==> src/rtl/adder_rr_sched.sv <==
// adder_rr_sched: round-robin scheduler sharing one registered adder among NREQ requesters.
// Optional ADDER_TIMEOUT_EN adds resp_err and a watchdog on the adder result.
module adder_rr_sched #(
  parameter int NREQ    = 4,
  parameter int WIDTH   = 8,
  parameter int IDW     = 2,
  parameter int TIMEOUT = 16
) (
  input  logic                  clk,
  input  logic                  rst,
  input  logic [NREQ-1:0]       req_valid,
  output logic [NREQ-1:0]       req_ready,
  input  logic [NREQ*WIDTH-1:0] req_a,
  input  logic [NREQ*WIDTH-1:0] req_b,
  output logic                  resp_valid,
  input  logic                  resp_ready,
  output logic [IDW-1:0]        resp_id,
  output logic [WIDTH:0]        resp_sum,
`ifdef ADDER_TIMEOUT_EN
  output logic                  resp_err,
`endif
  output logic                  add_en,
  output logic [WIDTH-1:0]      add_a,
  output logic [WIDTH-1:0]      add_b,
  input  logic [WIDTH:0]        add_sum,
  input  logic                  add_valid
);

  if (NREQ < 2 || NREQ > 8 || IDW != $clog2(NREQ) || TIMEOUT < 1)
  begin : g_param_chk
    $error("adder_rr_sched: bad parameters");
  end

  typedef enum logic [1:0] {
    IDLE,
    ISSUE,
    WAIT,
    RESP
  } state_e;

  state_e           state_q, state_d;
  logic [IDW-1:0]   rr_ptr_q, rr_ptr_d;
  logic [IDW-1:0]   cur_id_q, cur_id_d;
  logic [IDW-1:0]   resp_id_q, resp_id_d;
  logic [WIDTH-1:0] add_a_q, add_a_d;
  logic [WIDTH-1:0] add_b_q, add_b_d;
  logic [WIDTH:0]   resp_sum_q, resp_sum_d;

`ifdef ADDER_TIMEOUT_EN
  localparam int CW = $clog2(TIMEOUT + 1);
  logic [CW-1:0]    cnt_q, cnt_d;
  logic             resp_err_q, resp_err_d;
`endif

  logic             gnt_any;
  logic [IDW-1:0]   gnt_id;
  logic [IDW-1:0]   scan_idx;

  // Descending scan: the last hit is the one closest to rr_ptr.
  always_comb begin
    gnt_any  = 1'b0;
    gnt_id   = '0;
    scan_idx = '0;
    for (int k = NREQ - 1; k >= 0; k--) begin
      scan_idx = IDW'((int'(rr_ptr_q) + k) % NREQ);
      if (req_valid[scan_idx]) begin
        gnt_any = 1'b1;
        gnt_id  = scan_idx;
      end
    end
  end

  always_comb begin
    req_ready = '0;
    if (state_q == IDLE && gnt_any && !rst) begin
      req_ready[gnt_id] = 1'b1;
    end
  end

  always_comb begin
    state_d    = state_q;
    rr_ptr_d   = rr_ptr_q;
    cur_id_d   = cur_id_q;
    resp_id_d  = resp_id_q;
    add_a_d    = add_a_q;
    add_b_d    = add_b_q;
    resp_sum_d = resp_sum_q;
`ifdef ADDER_TIMEOUT_EN
    cnt_d      = cnt_q;
    resp_err_d = resp_err_q;
`endif
    unique case (state_q)
      IDLE: begin
        if (gnt_any) begin
          cur_id_d = gnt_id;
          add_a_d  = req_a[int'(gnt_id)*WIDTH +: WIDTH];
          add_b_d  = req_b[int'(gnt_id)*WIDTH +: WIDTH];
          state_d  = ISSUE;
        end
      end
      ISSUE: begin
`ifdef ADDER_TIMEOUT_EN
        cnt_d   = '0;
`endif
        state_d = WAIT;
      end
      WAIT: begin
        if (add_valid) begin
          resp_sum_d = add_sum;
          resp_id_d  = cur_id_q;
`ifdef ADDER_TIMEOUT_EN
          resp_err_d = 1'b0;
`endif
          state_d    = RESP;
        end
`ifdef ADDER_TIMEOUT_EN
        else if (cnt_q == CW'(TIMEOUT - 1)) begin
          resp_sum_d = '0;
          resp_id_d  = cur_id_q;
          resp_err_d = 1'b1;
          state_d    = RESP;
        end else begin
          cnt_d = cnt_q + 1'b1;
        end
`endif
      end
      RESP: begin
        if (resp_ready) begin
          rr_ptr_d = (cur_id_q == IDW'(NREQ - 1)) ? '0 : cur_id_q + 1'b1;
          state_d  = IDLE;
        end
      end
      default: state_d = IDLE;
    endcase
  end

  always_ff @(posedge clk or posedge rst) begin
    if (rst) begin
      state_q    <= IDLE;
      rr_ptr_q   <= '0;
      cur_id_q   <= '0;
      resp_id_q  <= '0;
      add_a_q    <= '0;
      add_b_q    <= '0;
      resp_sum_q <= '0;
`ifdef ADDER_TIMEOUT_EN
      cnt_q      <= '0;
      resp_err_q <= 1'b0;
`endif
    end else begin
      state_q    <= state_d;
      rr_ptr_q   <= rr_ptr_d;
      cur_id_q   <= cur_id_d;
      resp_id_q  <= resp_id_d;
      add_a_q    <= add_a_d;
      add_b_q    <= add_b_d;
      resp_sum_q <= resp_sum_d;
`ifdef ADDER_TIMEOUT_EN
      cnt_q      <= cnt_d;
      resp_err_q <= resp_err_d;
`endif
    end
  end

  assign add_en     = (state_q == ISSUE);
  assign resp_valid = (state_q == RESP);
  assign add_a      = add_a_q;
  assign add_b      = add_b_q;
  assign resp_id    = resp_id_q;
  assign resp_sum   = resp_sum_q;
`ifdef ADDER_TIMEOUT_EN
  assign resp_err   = resp_err_q;
`endif

endmodule

==> config.mk <==
export PLATFORM = ihp-sg13g2
export DESIGN_NAME = adder_rr_sched
export DESIGN_NICKNAME = d
export VERILOG_FILES = /design/src/rtl/adder_rr_sched.sv
export SDC_FILE = /design/constraint.sdc
export NUM_CORES = 1
export LEC_CHECK = 0
export BUFFER_PORTS_ARGS = -buffer_cell sg13g2_buf_2
export CAP_MARGIN = 20
export CORE_MARGIN = 20
export CORE_UTILIZATION = 48
export DETAILED_ROUTE_END_ITERATION = 10
export GPL_TIMING_DRIVEN = 1
export PLACE_DENSITY = 0.79
export SLEW_MARGIN = 30
export SYNTH_ARGS = -nofsm -noshare
export SYNTH_HDL_FRONTEND = slang
export SYNTH_SLANG_ARGS = --single-unit
export TNS_END_PERCENT = 5
==> constraint.sdc <==
create_clock -name clk -period 2.2 [get_ports clk]
set_clock_uncertainty 0.1 [all_clocks]
set_input_delay 0.44 -clock clk [delete_from_list [all_inputs] [get_ports clk]]
set_output_delay 0.44 -clock clk [all_outputs]
set_load 0.05 [all_outputs]
After elaboration in Yosys (flattened, before gate mapping)
Index checks and enable logic that the tools add are counted.
- flip-flop bits (word level): 33
- input port bits: 81
- output and inout port bits: 33
- logic and storage cells: 59
- add/subtract/negate cells: 4
- $lt $le $gt $ge: 6
- eq/ne operators: 7
- shifts and indexed selects: 2
- mux-type cells: 24
- reductions and logical operators: 9
- operator list (cell ; count):
    $shiftx A32 B6 Y8 ; 2
    $mux W2 ; 8
    $lt A2 B3 Y1 const B ; 5
    $mux W1 ; 9
    $bmux W1 S2 ; 4
    $pmux W2 S4 ; 1
    $eq A2 B2 Y1 const B ; 3
    $reduce_and A2 Y1 ; 3
    $add A2 B1 Y2 const B ; 2
    $add A2 B2 Y2 const B ; 2
    $mux W4 ; 1
    $ne A2 B2 Y1 const B ; 2
    $logic_and A1 B1 Y1 ; 3
    $reduce_and A3 Y1 ; 1
    $demux W1 S2 ; 1
    $eq A2 B1 Y1 const B ; 1
    $ge A2 B1 Y1 const B ; 1
    $logic_not A2 Y1 ; 1
    $ne A2 B1 Y1 const B ; 1
    $logic_not A1 Y1 ; 1

Logic depth before layout (Yosys ltp)
Gate-level depths: netlist (run 1).
- depth in word-level cells: 12
- gate-level depth with buffers: 8
- mapped depth without buffers: 5

Least setup slack after synthesis (run 1)
OpenSTA, ideal clock, no wires.
- kind: input -> output
- from: in req_valid[2]
- to: out req_ready[0]
- arrival time: 1432 ps
- data required time: 1660 ps
- setup slack: 228 ps
- cell stages on the path: 7
- buffers on the path: 3
- cell sequence: buf_4 or2_1 o21ai_1 buf_2 buf_1 nor2_1 nor2b_1
- cells in the longest elaborated chain, start to end: 11
- elaborated cells between the ends (all ways): 24
- those cells by class: 2 x order compare; 19 x mux; 3 x reduce/logical
- ends and longest elaborated chain (item ; line ; source):
    start, declared ; 11 ; input logic [NREQ-1:0] req_valid,
    $bmux W1 S2 ; 66 ; if (req_valid[scan_idx]) begin
    $mux W1 (not written as such) ; 66 ;
    $mux W2 (4 in series) ; 66 ;
    $lt A2 B3 Y1 (not written as such) or $ge A2 B1 Y1 (tied branches) ; 76 ; req_ready[gnt_id] = 1'b1;
    $logic_and A1 B1 Y1 (not written as such) ; 76 ;
    $mux W1 (not written as such) ; 76 ;
    $demux W1 S2 ; 76 ;
    $mux W4 * ; 75 ; if (state_q == IDLE && gnt_any && !rst) begin
    end, declared ; 12 ; output logic [NREQ-1:0] req_ready,
Every way passes the cells marked *; elsewhere a longest branch is shown, timed or not. The select of a mux whose other input is x is not followed.

Final worst setup path (run 1)
- from: reg rr_ptr_q[1]
- to: out req_ready[2]
- cells in the longest elaborated chain, start to end: 12
- elaborated cells between the ends (all ways): 27
- those cells by class: 3 x add/sub; 2 x order compare; 19 x mux; 3 x reduce/logical
- ends and longest elaborated chain (item ; line ; source):
    start, declared ; 42 ; logic [IDW-1:0] rr_ptr_q, rr_ptr_d;
    start signal, assigned ; 152 ; rr_ptr_q <= rr_ptr_d;
    $add A2 B2 Y2 ; 65 ; scan_idx = IDW'((int'(rr_ptr_q) + k) % NREQ);
    $bmux W1 S2 ; 66 ;
    $mux W1 (not written as such) ; 66 ;
    $mux W2 (4 in series) ; 66 ;
    $lt A2 B3 Y1 (not written as such) or $ge A2 B1 Y1 (tied branches) ; 76 ;
    $logic_and A1 B1 Y1 (not written as such) ; 76 ;
    $mux W1 (not written as such) ; 76 ;
    $demux W1 S2 ; 76 ;
    $mux W4 * ; 75 ;
Marks and branches as above.

==> reports/results.tsv, run 1 <==
stage	metric	value	unit
yosys	ys_ff_latch	33	
power_and_ir_drop	p_sw	1.16	mW
detailed_routing	wl_metal3	4590	microns
timing	worst_slew_pin_slew	470	ps
finish	layout_commonest_cell	buf_2	
clock_network	clock_latency	220	ps
power_and_ir_drop	power_density	624	nW/um^2
die	chipWidth	128	microns
grt	grt_pass1_wl	15000	microns
finish	drive_gt1_share	34.4	%
grt	grt_max_degree	9	
yosys	yosysTopAreaCellShare	43.6	%
clock_network	clkTransAtPathRegs	40	ps
grt	antenna_found_initial	0	
detailed_routing	antenna_left	0	
critical_path	worstReg2RegStart	state_q[1]	
die	die_h	128	microns
timing	slew_violations	0	
grt	grt_usage	8.51	%
critical_path	rr_worst_depth	6	
power_and_ir_drop	power_leakage	176	nW
clock_network	cts_hold_buf	0	
detailed_routing	drc	0	
clock_network	clock-sinks	33	
yosys	syn_area_per_cell	16.3	sq um
clock_network	clockBufferDepth	2	
yosys	ys_seq_area_share	43.6	%
yosys	syn_nets	308	
job	cap_violations	0	
die	core_area	7260	sq um
yosys	ys_warn_count	1	
die	fp.dieArea	16400	sq um
detailed_routing	drtIter0Drc	82	
yosys	synth_area	3710	sq um
placement	dp.final_hpwl	8240	microns
die	tap_cells	0	
die	pin_count	114	
detailed_routing	first_pass_iters	4	
critical_path	crit_required	1660	ps
detailed_routing	metal2_length	5090	microns
timing	drv_fanout	0	
critical_path	r2r_slack	640	ps
die	initial_utilization	51.0	%
timing	holdWs	201	ps
timing	period_share	83.1	%
finish	nets	442	
clock_network	cts_setup_buffers	0	
timing	rsz0062_at_grt	false	
power_and_ir_drop	p_int	1.91	mW
hold_path	hp-class	reg2reg	
timing	finalHoldViolCount	0	
grt	grt.overflow.total	0	
clock_network	cts_resized	0	
detailed_routing	wl	9920	microns
finish	layout_common_cells	buf_2, dfrbpq_1, inv_1, a21oi_1, mux2_1	
placement	io_buffers	113	
detailed_routing	wl_metal4	248	microns
timing	max-slew-margin-rel	81.3	%
finish	syn_to_final_growth	33.0	%
outcome	status	finished clean	
clock_network	htreeDepth	3	
hold_path	min_to	add_a[3]	
hold_path	min_path_cells	2	
power_and_ir_drop	p_sw_share	37.9	%
power_and_ir_drop	clkPwrFrac	10.1	%
detailed_routing	num_vias	2061	
critical_path	reg2reg_to	add_b[1]	
placement	gp_congestion	0.556	
detailed_routing	viasPerCell	5.63	
die	row_count	22	
timing	setup_tns	0	ps
finish	diodes	0	
yosys	ys_top_cells_by_area	dfrbpq_1, mux2_1, a221oi_1	
hold_path	holdCritStartpoint	add_a[3]	
clock_network	cts_tree	done	
timing	finalSetupViolCount	0	
yosys	synthDistinctLibCells	27	
grt	grt_pass1_vias	2267	
yosys	netlist_instances	227	
critical_path	cp-end-kind	output pin	
clock_network	cts_buffers	9	
critical_path	path_class	reg2out	
yosys	synth_largest_area_cell	dfrbpq_1	
critical_path	cp.arrival	1290	ps
timing	max_clock_freq	547	MHz
timing	period_needed	1830	ps
power_and_ir_drop	sequentialPowerShare	42.9	%
detailed_routing	avgRoutedWirePerCell	27.1	microns
critical_path	cp-start-kind	flip-flop	
clock_network	root_buffer	buf_4	
power_and_ir_drop	ir_drop	5.24	mV
critical_path	worstPathMaxFanout	8	
power_and_ir_drop	p_comb_share	47.0	%
==> power by group through the flow <==
stage	clock, mW	combinational [mW]	sequential (mW)
5_1_grt	0.349	1.55	1.34
3_3_place_gp	0	1.43	1.32
6_report	0.312	1.45	1.32
2_1_floorplan	0	0.665	1.70
4_1_cts	0.324	1.45	1.32
3_5_place_dp	0	1.45	1.33
==> state kept, by name, summed over array words and instances (netlist names) <==
signal,count
rr_ptr_q,2
add_a,8
resp_sum,9
state_q,2
cur_id_q,2
resp_id,2
add_b,8
==> final cells by class <==
class                      instances  area [sq um]
fill                             375          2330
multi-input combinational        157          1820
sequential                        33          1620
timing repair buffer             138          1210
clock buffer                       9           131
inverter                          22           120
clock inverter                     7          38.1
==> layer usage <==
metal	share of wire, %	vias to the layer above	global-route usage [%]
Metal1	-	1114	-
Metal5	0	-	0
Metal4	2.5	0	0.234
Metal2	51	904	21.0
Metal3	46	43	13.7
==> kinds of logic (layout without fill, tap and decap cells) <==
kind of cell	count (synthesis)	after routing	synth area share, %
AOI/OAI and AO/OA	80	80	24.4
muxes	25	25	12.2
DFF	33	33	43.6
and+or+nand+nor	51	51	12.0
buffers and inverters	37	176	7.34
xor gates and xnor gates	1	1	0.392
==> Yosys cell counts (all sizes together) <==
cell type / number
dfrbpq: 33
a21oi: 30
mux2: 25
inv: 22
a221oi: 19
nand2: 18
a21o: 17
buf: 15
o21ai: 10
nor2: 7
nor2b: 7
and2: 5
a22oi: 4
nand3: 4
nand2b: 2
nor3: 2
or2: 2
nand3b: 1
nor4: 1
or3: 1
or4: 1
xor2: 1
==> worst max-delay path: stages, from the launching register on <==
cell	delay, ps
dfrbpq_1	200
buf_1	160
nor2b_1	170
o21ai_1	100
nor2_1	160
and2_1	130
buf_2	140
==> stage by stage <==
step / cells / util [%] / setup WS (ps) / total power [mW] / instance area [sq um]
after floorplan: 227 / - / 228 / 2.36 / 3710
after global placement: 350 / 65.6 / 365 / 2.75 / 4760
after detailed placement: 350 / 65.6 / 357 / 2.77 / 4760
after CTS: 366 / 67.9 / 379 / 3.10 / 4930
after global routing: 366 / 67.9 / 258 / 3.24 / 4930
final: 366 / 67.9 / 371 / 3.08 / 4930
==> worst max-delay path by stage <==
| stage | start | endpoint | cells after the start |
|---|---|---|---|
| CTS | rr_ptr_q[1] | req_ready[2] | 6 |
| global route | rr_ptr_q[1] | req_ready[2] | 6 |
| finish | rr_ptr_q[1] | req_ready[2] | 6 |
| global placement | req_valid[3] | add_a[7] | 7 |
| floorplan | req_valid[2] | req_ready[0] | 7 |
| detailed placement | req_valid[3] | add_b[6] | 7 |
Note: power is estimated with default switching activity, not from simulation.
==> run 2, diff against run 1 <==
Clock period 2.2 ns to 1.8 ns, I/O delays scaled along.
==> run 2 against run 1 <==
  * Setup slack got worse by 270 ps
  * First-iteration DRC count increased by 35%
  * Via count rose by 1.4%
  * Utilization increased by 0.60 points
  * Sequential share of layout area fell by 0.29 points
  * Power up 22%
  * Final cell count grew 1.4%
  * Critical path depth did not move
  * Largest power group unchanged
==> reports/results.tsv, run 2 (synthesized netlist as in run 1, its figures left out) <==
stage	metric	value	unit	change
timing	rsz0062_at_grt	false		
clock_network	clock-sinks	33		unchanged
clock_network	htreeDepth	3		unchanged
timing	worst_slew_pin_slew	238	ps	-232 ps
critical_path	cp_top_family	simple AND/OR/NAND/NOR gates		
critical_path	r2r_slack	310	ps	-330 ps
grt	grt_pass1_vias	2257		-0.44%
placement	postPlaceCellArea	4810	sq um	+0.91%
detailed_routing	antenna_left	0		unchanged
placement	dp.final_hpwl	8310	microns	+0.78%
detailed_routing	wl	9890	microns	-0.33%
die	tap_cells	0		unchanged
finish	nFillCells	377		+0.53%
clock_network	cts_tree	done		
power_and_ir_drop	total_power	3.77	mW	+22%
die	die_h	128	microns	unchanged
timing	fin_ws	99.9	ps	-271 ps
detailed_routing	num_vias	2090		+1.4%
finish	diodes	0		unchanged
finish	largest_reg_flops	9		unchanged
placement	dp_slack	159	ps	-198 ps
die	chipWidth	128	microns	unchanged
grt	grt_max_degree	9		unchanged
job	cap_violations	0		unchanged
grt	antenna_found_initial	0		unchanged
power_and_ir_drop	power_leakage	174	nW	-1.6%
critical_path	crit_required	1340	ps	-320 ps
timing	holdWs	187	ps	-14.5 ps
timing	period_needed	1700	ps	
placement	io_buffers	113		unchanged
grt	grt.overflow.total	0		unchanged
grt	grt_usage	8.35	%	-0.16 points
finish	syn_to_final_growth	34.2	%	
clock_network	cts_resized	0		unchanged
die	initial_utilization	51.0	%	unchanged
critical_path	critPathBufInv	2		unchanged
placement	dp.cells	355		+1.4%
hold_path	hp-class	in2reg		
finish	drive_gt1_share	34.8	%	+0.34 points
timing	finalHoldViolCount	0		unchanged
grt	grt_pass1_wl	14800	microns	-1.1%
critical_path	cp-end-kind	output pin		
detailed_routing	drc	0		unchanged
critical_path	path_class	reg2out		
finish	layout_common_cells	buf_2, dfrbpq_1, inv_1, a21oi_1, buf_1		
detailed_routing	first_pass_iters	4		unchanged
die	core_area	7260	sq um	unchanged
finish	layout_commonest_cell	buf_2		
critical_path	critPathMaxStageDelay	200	ps	about the same
power_and_ir_drop	ir_drop	15.5	mV	+200%
clock_network	cts_setup_buffers	0		unchanged
outcome	status	finished clean		
clock_network	cts_hold_buf	0		unchanged
power_and_ir_drop	power_density	757	nW/um^2	+21%
detailed_routing	avgRoutedWirePerCell	26.7	microns	-1.7%
finish	design_area	4980	sq um	+0.88%
clock_network	cts_buffers	9		unchanged
timing	setup_tns	0	ps	unchanged
clock_network	clkTransAtPathRegs	40	ps	about the same
critical_path	cp-start-kind	flip-flop		
placement	gp_congestion	0.568		+2.1%
finish	postLayoutCoreUtil	68.5	%	+0.60 points
finish	nets	447		+1.1%
clock_network	clockBufferDepth	2		unchanged
timing	period_share	94.5	%	
critical_path	worstPathMaxFanout	8		unchanged
die	fp.dieArea	16400	sq um	unchanged
clock_network	root_buffer	buf_4		
timing	drv_fanout	0		unchanged
timing	slew_violations	0		unchanged
timing	max-slew-margin-rel	90.5	%	+9.2 points
critical_path	cp.arrival	1240	ps	-50 ps
timing	finalSetupViolCount	0		unchanged
critical_path	crit_slowest_cell	dfrbpq_1		
die	pin_count	114		unchanged
clock_network	clock_latency	220	ps	about the same
detailed_routing	drtIter0Drc	111		+35%
timing	max_clock_freq	588	MHz	
detailed_routing	viasPerCell	5.63		about the same
die	row_count	22		unchanged
finish	stdcell_count	371		+1.4%
critical_path	cp_cell_sequence	buf_1 -> nor2b_1 -> o21ai_1 -> nor2_1 -> and2_1 -> buf_2		
-- run 2: changes by cell type in the layout (fill, tap and decap cells not counted), sizes merged --
cell,before,now
buf,147,152
-- run 2: final cells by class --
type / count / area (sq um) / area share (%)
Clock buffer: 9 / 131 / 2.63
Timing Repair Buffer: 143 / 1250 / 25.1
Clock inverter: 7 / 38.1 / 0.766
Sequential cell: 33 / 1620 / 32.5
Inverter: 22 / 120 / 2.41
Multi-Input combinational cell: 157 / 1820 / 36.6
-- run 2: worst paths after layout --
path	cells past startpoint	startpoint	to
min	2	resp_ready	state_q[1]
max in group asynchronous	3	rst	add_a[6]
min in group asynchronous	3	rst	add_b[0]
max	6	rr_ptr_q[1]	req_ready[2]
max reg2reg	8	rr_ptr_q[1]	add_b[5]
min reg2reg	2	add_b[4]	add_b[4]
-- run 2: report_power, final --
group / switching, mW / internal (mW) / total [mW]
Clock: 0.185 / 0.195 / 0.380
Combinational: 1.10 / 0.671 / 1.77
Sequential: 0.130 / 1.48 / 1.61
-- run 2: worst reg2reg max path, stage by stage, from the launching register on --
cell	delay (ps)
dfrbpq_1	190
buf_1	140
a21o_1	130
a221oi_1	150
buf_1	160
buf_1	190
a221oi_1	130
a21oi_1	90
a21o_1	80
-- run 2: metal layers --
metal   wire length, microns  vias to the layer above  track usage [%]  part of all wire (%)
Metal2                  5620                      913             22.6                    57
Metal3                  4000                       47             12.2                    40
Metal4                   273                        0                0                   2.8
Metal1                     -                     1130                -                     -
Metal5                     0                        -                0                     0
==> run 3, diff against run 2 <==
Settings changed: CORE_ASPECT_RATIO set to 1.25.
==> run 3 against run 2 <==
  * First-iteration DRC count up 54%
  * Setup slack worse by 1.8 ps
  * Sequential power about the same
  * Final cell count down 0.54%
  * Power up 0.68%
  * Utilization down 1.2 points
  * Critical endpoint unchanged
  * Largest power group unchanged
==> reports/results.tsv, run 3 (synthesized netlist as in run 1, its figures left out) <==
stage	metric	value	unit	change
clock_network	cts_tree	done		
die	tap_cells	0		unchanged
timing	finalHoldViolCount	0		unchanged
placement	io_buffers	113		unchanged
clock_network	cts_hold_buf	0		unchanged
outcome	status	finished clean		
hold_path	min_path_cells	2		unchanged
clock_network	cts_resized	0		unchanged
timing	max_clock_freq	588	MHz	-0.11%
hold_path	hp-class	in2reg		
detailed_routing	drtIter0Drc	171		+54%
power_and_ir_drop	ir_drop	8.19	mV	-47%
clock_network	htreeDepth	3		unchanged
detailed_routing	drc	0		unchanged
grt	grt_max_degree	9		unchanged
timing	drv_fanout	0		unchanged
finish	diodes	0		unchanged
timing	slew_violations	0		unchanged
critical_path	reg2reg_to	add_b[7]		
critical_path	r2r_slack	260	ps	-50 ps
finish	nets	445		-0.45%
detailed_routing	antenna_left	0		unchanged
detailed_routing	num_vias	2126		+1.7%
critical_path	rr_worst_depth	8		unchanged
die	core_area	7390	sq um	+1.8%
critical_path	worstReg2RegStart	rr_ptr_q[1]		
timing	max-slew-margin-rel	84.9	%	-5.6 points
clock_network	clock_latency	220	ps	about the same
grt	grt.overflow.total	0		unchanged
finish	nFillCells	404		+7.2%
grt	grt_pass1_vias	2114		-6.3%
die	die_h	138	microns	+8.1%
clock_network	clock-sinks	33		unchanged
power_and_ir_drop	power_leakage	177	nW	+1.8%
timing	finalSetupViolCount	0		unchanged
finish	layout_common_cells	buf_2, dfrbpq_1, inv_1, a21oi_1		
hold_path	holdCritStartpoint	resp_ready		
clock_network	root_buffer	buf_4		
timing	worst_slew_pin_slew	380	ps	+141 ps
critical_path	crit_slowest_cell	dfrbpq_1		
die	pin_count	114		unchanged
clock_network	cts_setup_buffers	0		unchanged
critical_path	worstPathMaxFanout	7		-1
critical_path	cp-start-kind	flip-flop		
detailed_routing	avgRoutedWirePerCell	27.3	microns	+2.4%
timing	holdWs	192	ps	+4.99 ps
critical_path	crit_required	1340	ps	about the same
critical_path	cp-end-kind	output pin		
hold_path	min_to	state_q[1]		
placement	gp_congestion	0.571		+0.49%
die	fp.dieArea	16400	sq um	+0.27%
finish	layout_commonest_cell	buf_2		
critical_path	critPathMaxStageDelay	220	ps	+20 ps
job	cap_violations	0		unchanged
detailed_routing	viasPerCell	5.76		+2.3%
detailed_routing	first_pass_iters	4		unchanged
grt	grt_usage	8.28	%	-0.069 points
timing	period_share	94.6	%	+0.10 points
finish	regArea	1620	sq um	unchanged
power_and_ir_drop	power_density	762	nW/um^2	+0.68%
die	row_count	25		+14%
finish	syn_to_final_growth	34.2	%	unchanged
critical_path	cp_cell_sequence	buf_1 -> nor2b_1 -> a221oi_1 -> nor2_1 -> and2_1 -> buf_2		
finish	multi_input_area	1820	sq um	unchanged
placement	dp.final_hpwl	8540	microns	+2.8%
grt	antenna_found_initial	0		unchanged
timing	setup_tns	0	ps	unchanged
clock_network	clockBufferDepth	2		unchanged
die	initial_utilization	50.1	%	-0.89 points
critical_path	cp.arrival	1240	ps	about the same
detailed_routing	wl	10100	microns	+1.9%
timing	rsz0062_at_grt	false		
finish	drive_gt1_share	35.0	%	+0.19 points
critical_path	path_class	reg2out		
clock_network	cts_buffers	9		unchanged
clock_network	clkTransAtPathRegs	40	ps	about the same
grt	grt_pass1_wl	14600	microns	-1.2%
timing	period_needed	1700	ps	+1.80 ps
die	chipWidth	119	microns	-7.3%
finish	largest_reg_flops	9		unchanged
## run 3: changes by cell type in the layout (fill, tap and decap cells not counted), sizes merged
cell	before	now
buf	152	150
## run 3: per-layer routing
layer	global-route usage, %	vias to the layer above	routed length [microns]	part of all wire (%)
Metal1	-	1120	-	-
Metal2	23.4	967	5990	59
Metal3	11.3	39	3960	39
Metal4	0	0	131	1.3
Metal5	0	-	0	0
## run 3: stage by stage
step	setup slack, ps	area [sq um]	power (mW)	instances	util [%]
floorplan	112	3710	2.89	227	-
global route	7.48	4980	3.97	369	67.3
finish	98.0	4980	3.79	369	67.3
global placement	140	4810	3.39	353	65.0
detailed placement	111	4810	3.43	353	65.0
CTS	96.4	4980	3.81	369	67.3
## run 3: power by group
group	total [mW]	switching, mW	internal (mW)
sequential	1.61	0.130	1.48
clock	0.385	0.190	0.195
combinational	1.79	1.12	0.679
## run 3: final cells by class
type,instances,area share [%]
clock buffer,9,2.63
clock inverter,7,0.766
inverter,22,2.41
multi-input combinational,157,36.6
sequential,33,32.5
timing repair buffer,141,25.1
## run 3: how the worst max path moves through the flow
stage | slack (ps) | endpoint | from | depth (start not counted)
6_report | 100 | req_ready[2] | rr_ptr_q[1] | 6
3_5_place_dp | 110 | add_b[7] | req_valid[2] | 9
2_1_floorplan | 110 | req_ready[0] | req_valid[2] | 7
5_1_grt | 7 | req_ready[3] | rr_ptr_q[0] | 5
3_3_place_gp | 140 | add_b[1] | req_valid[2] | 7
4_1_cts | 100 | req_ready[2] | rr_ptr_q[1] | 6
## run 3: critical path, delay by kind of cell (launching register included)
family	cells	cell delay [ps]
compound gates	1	60
buf+inv	2	300
flops	1	220
simple gates	3	430
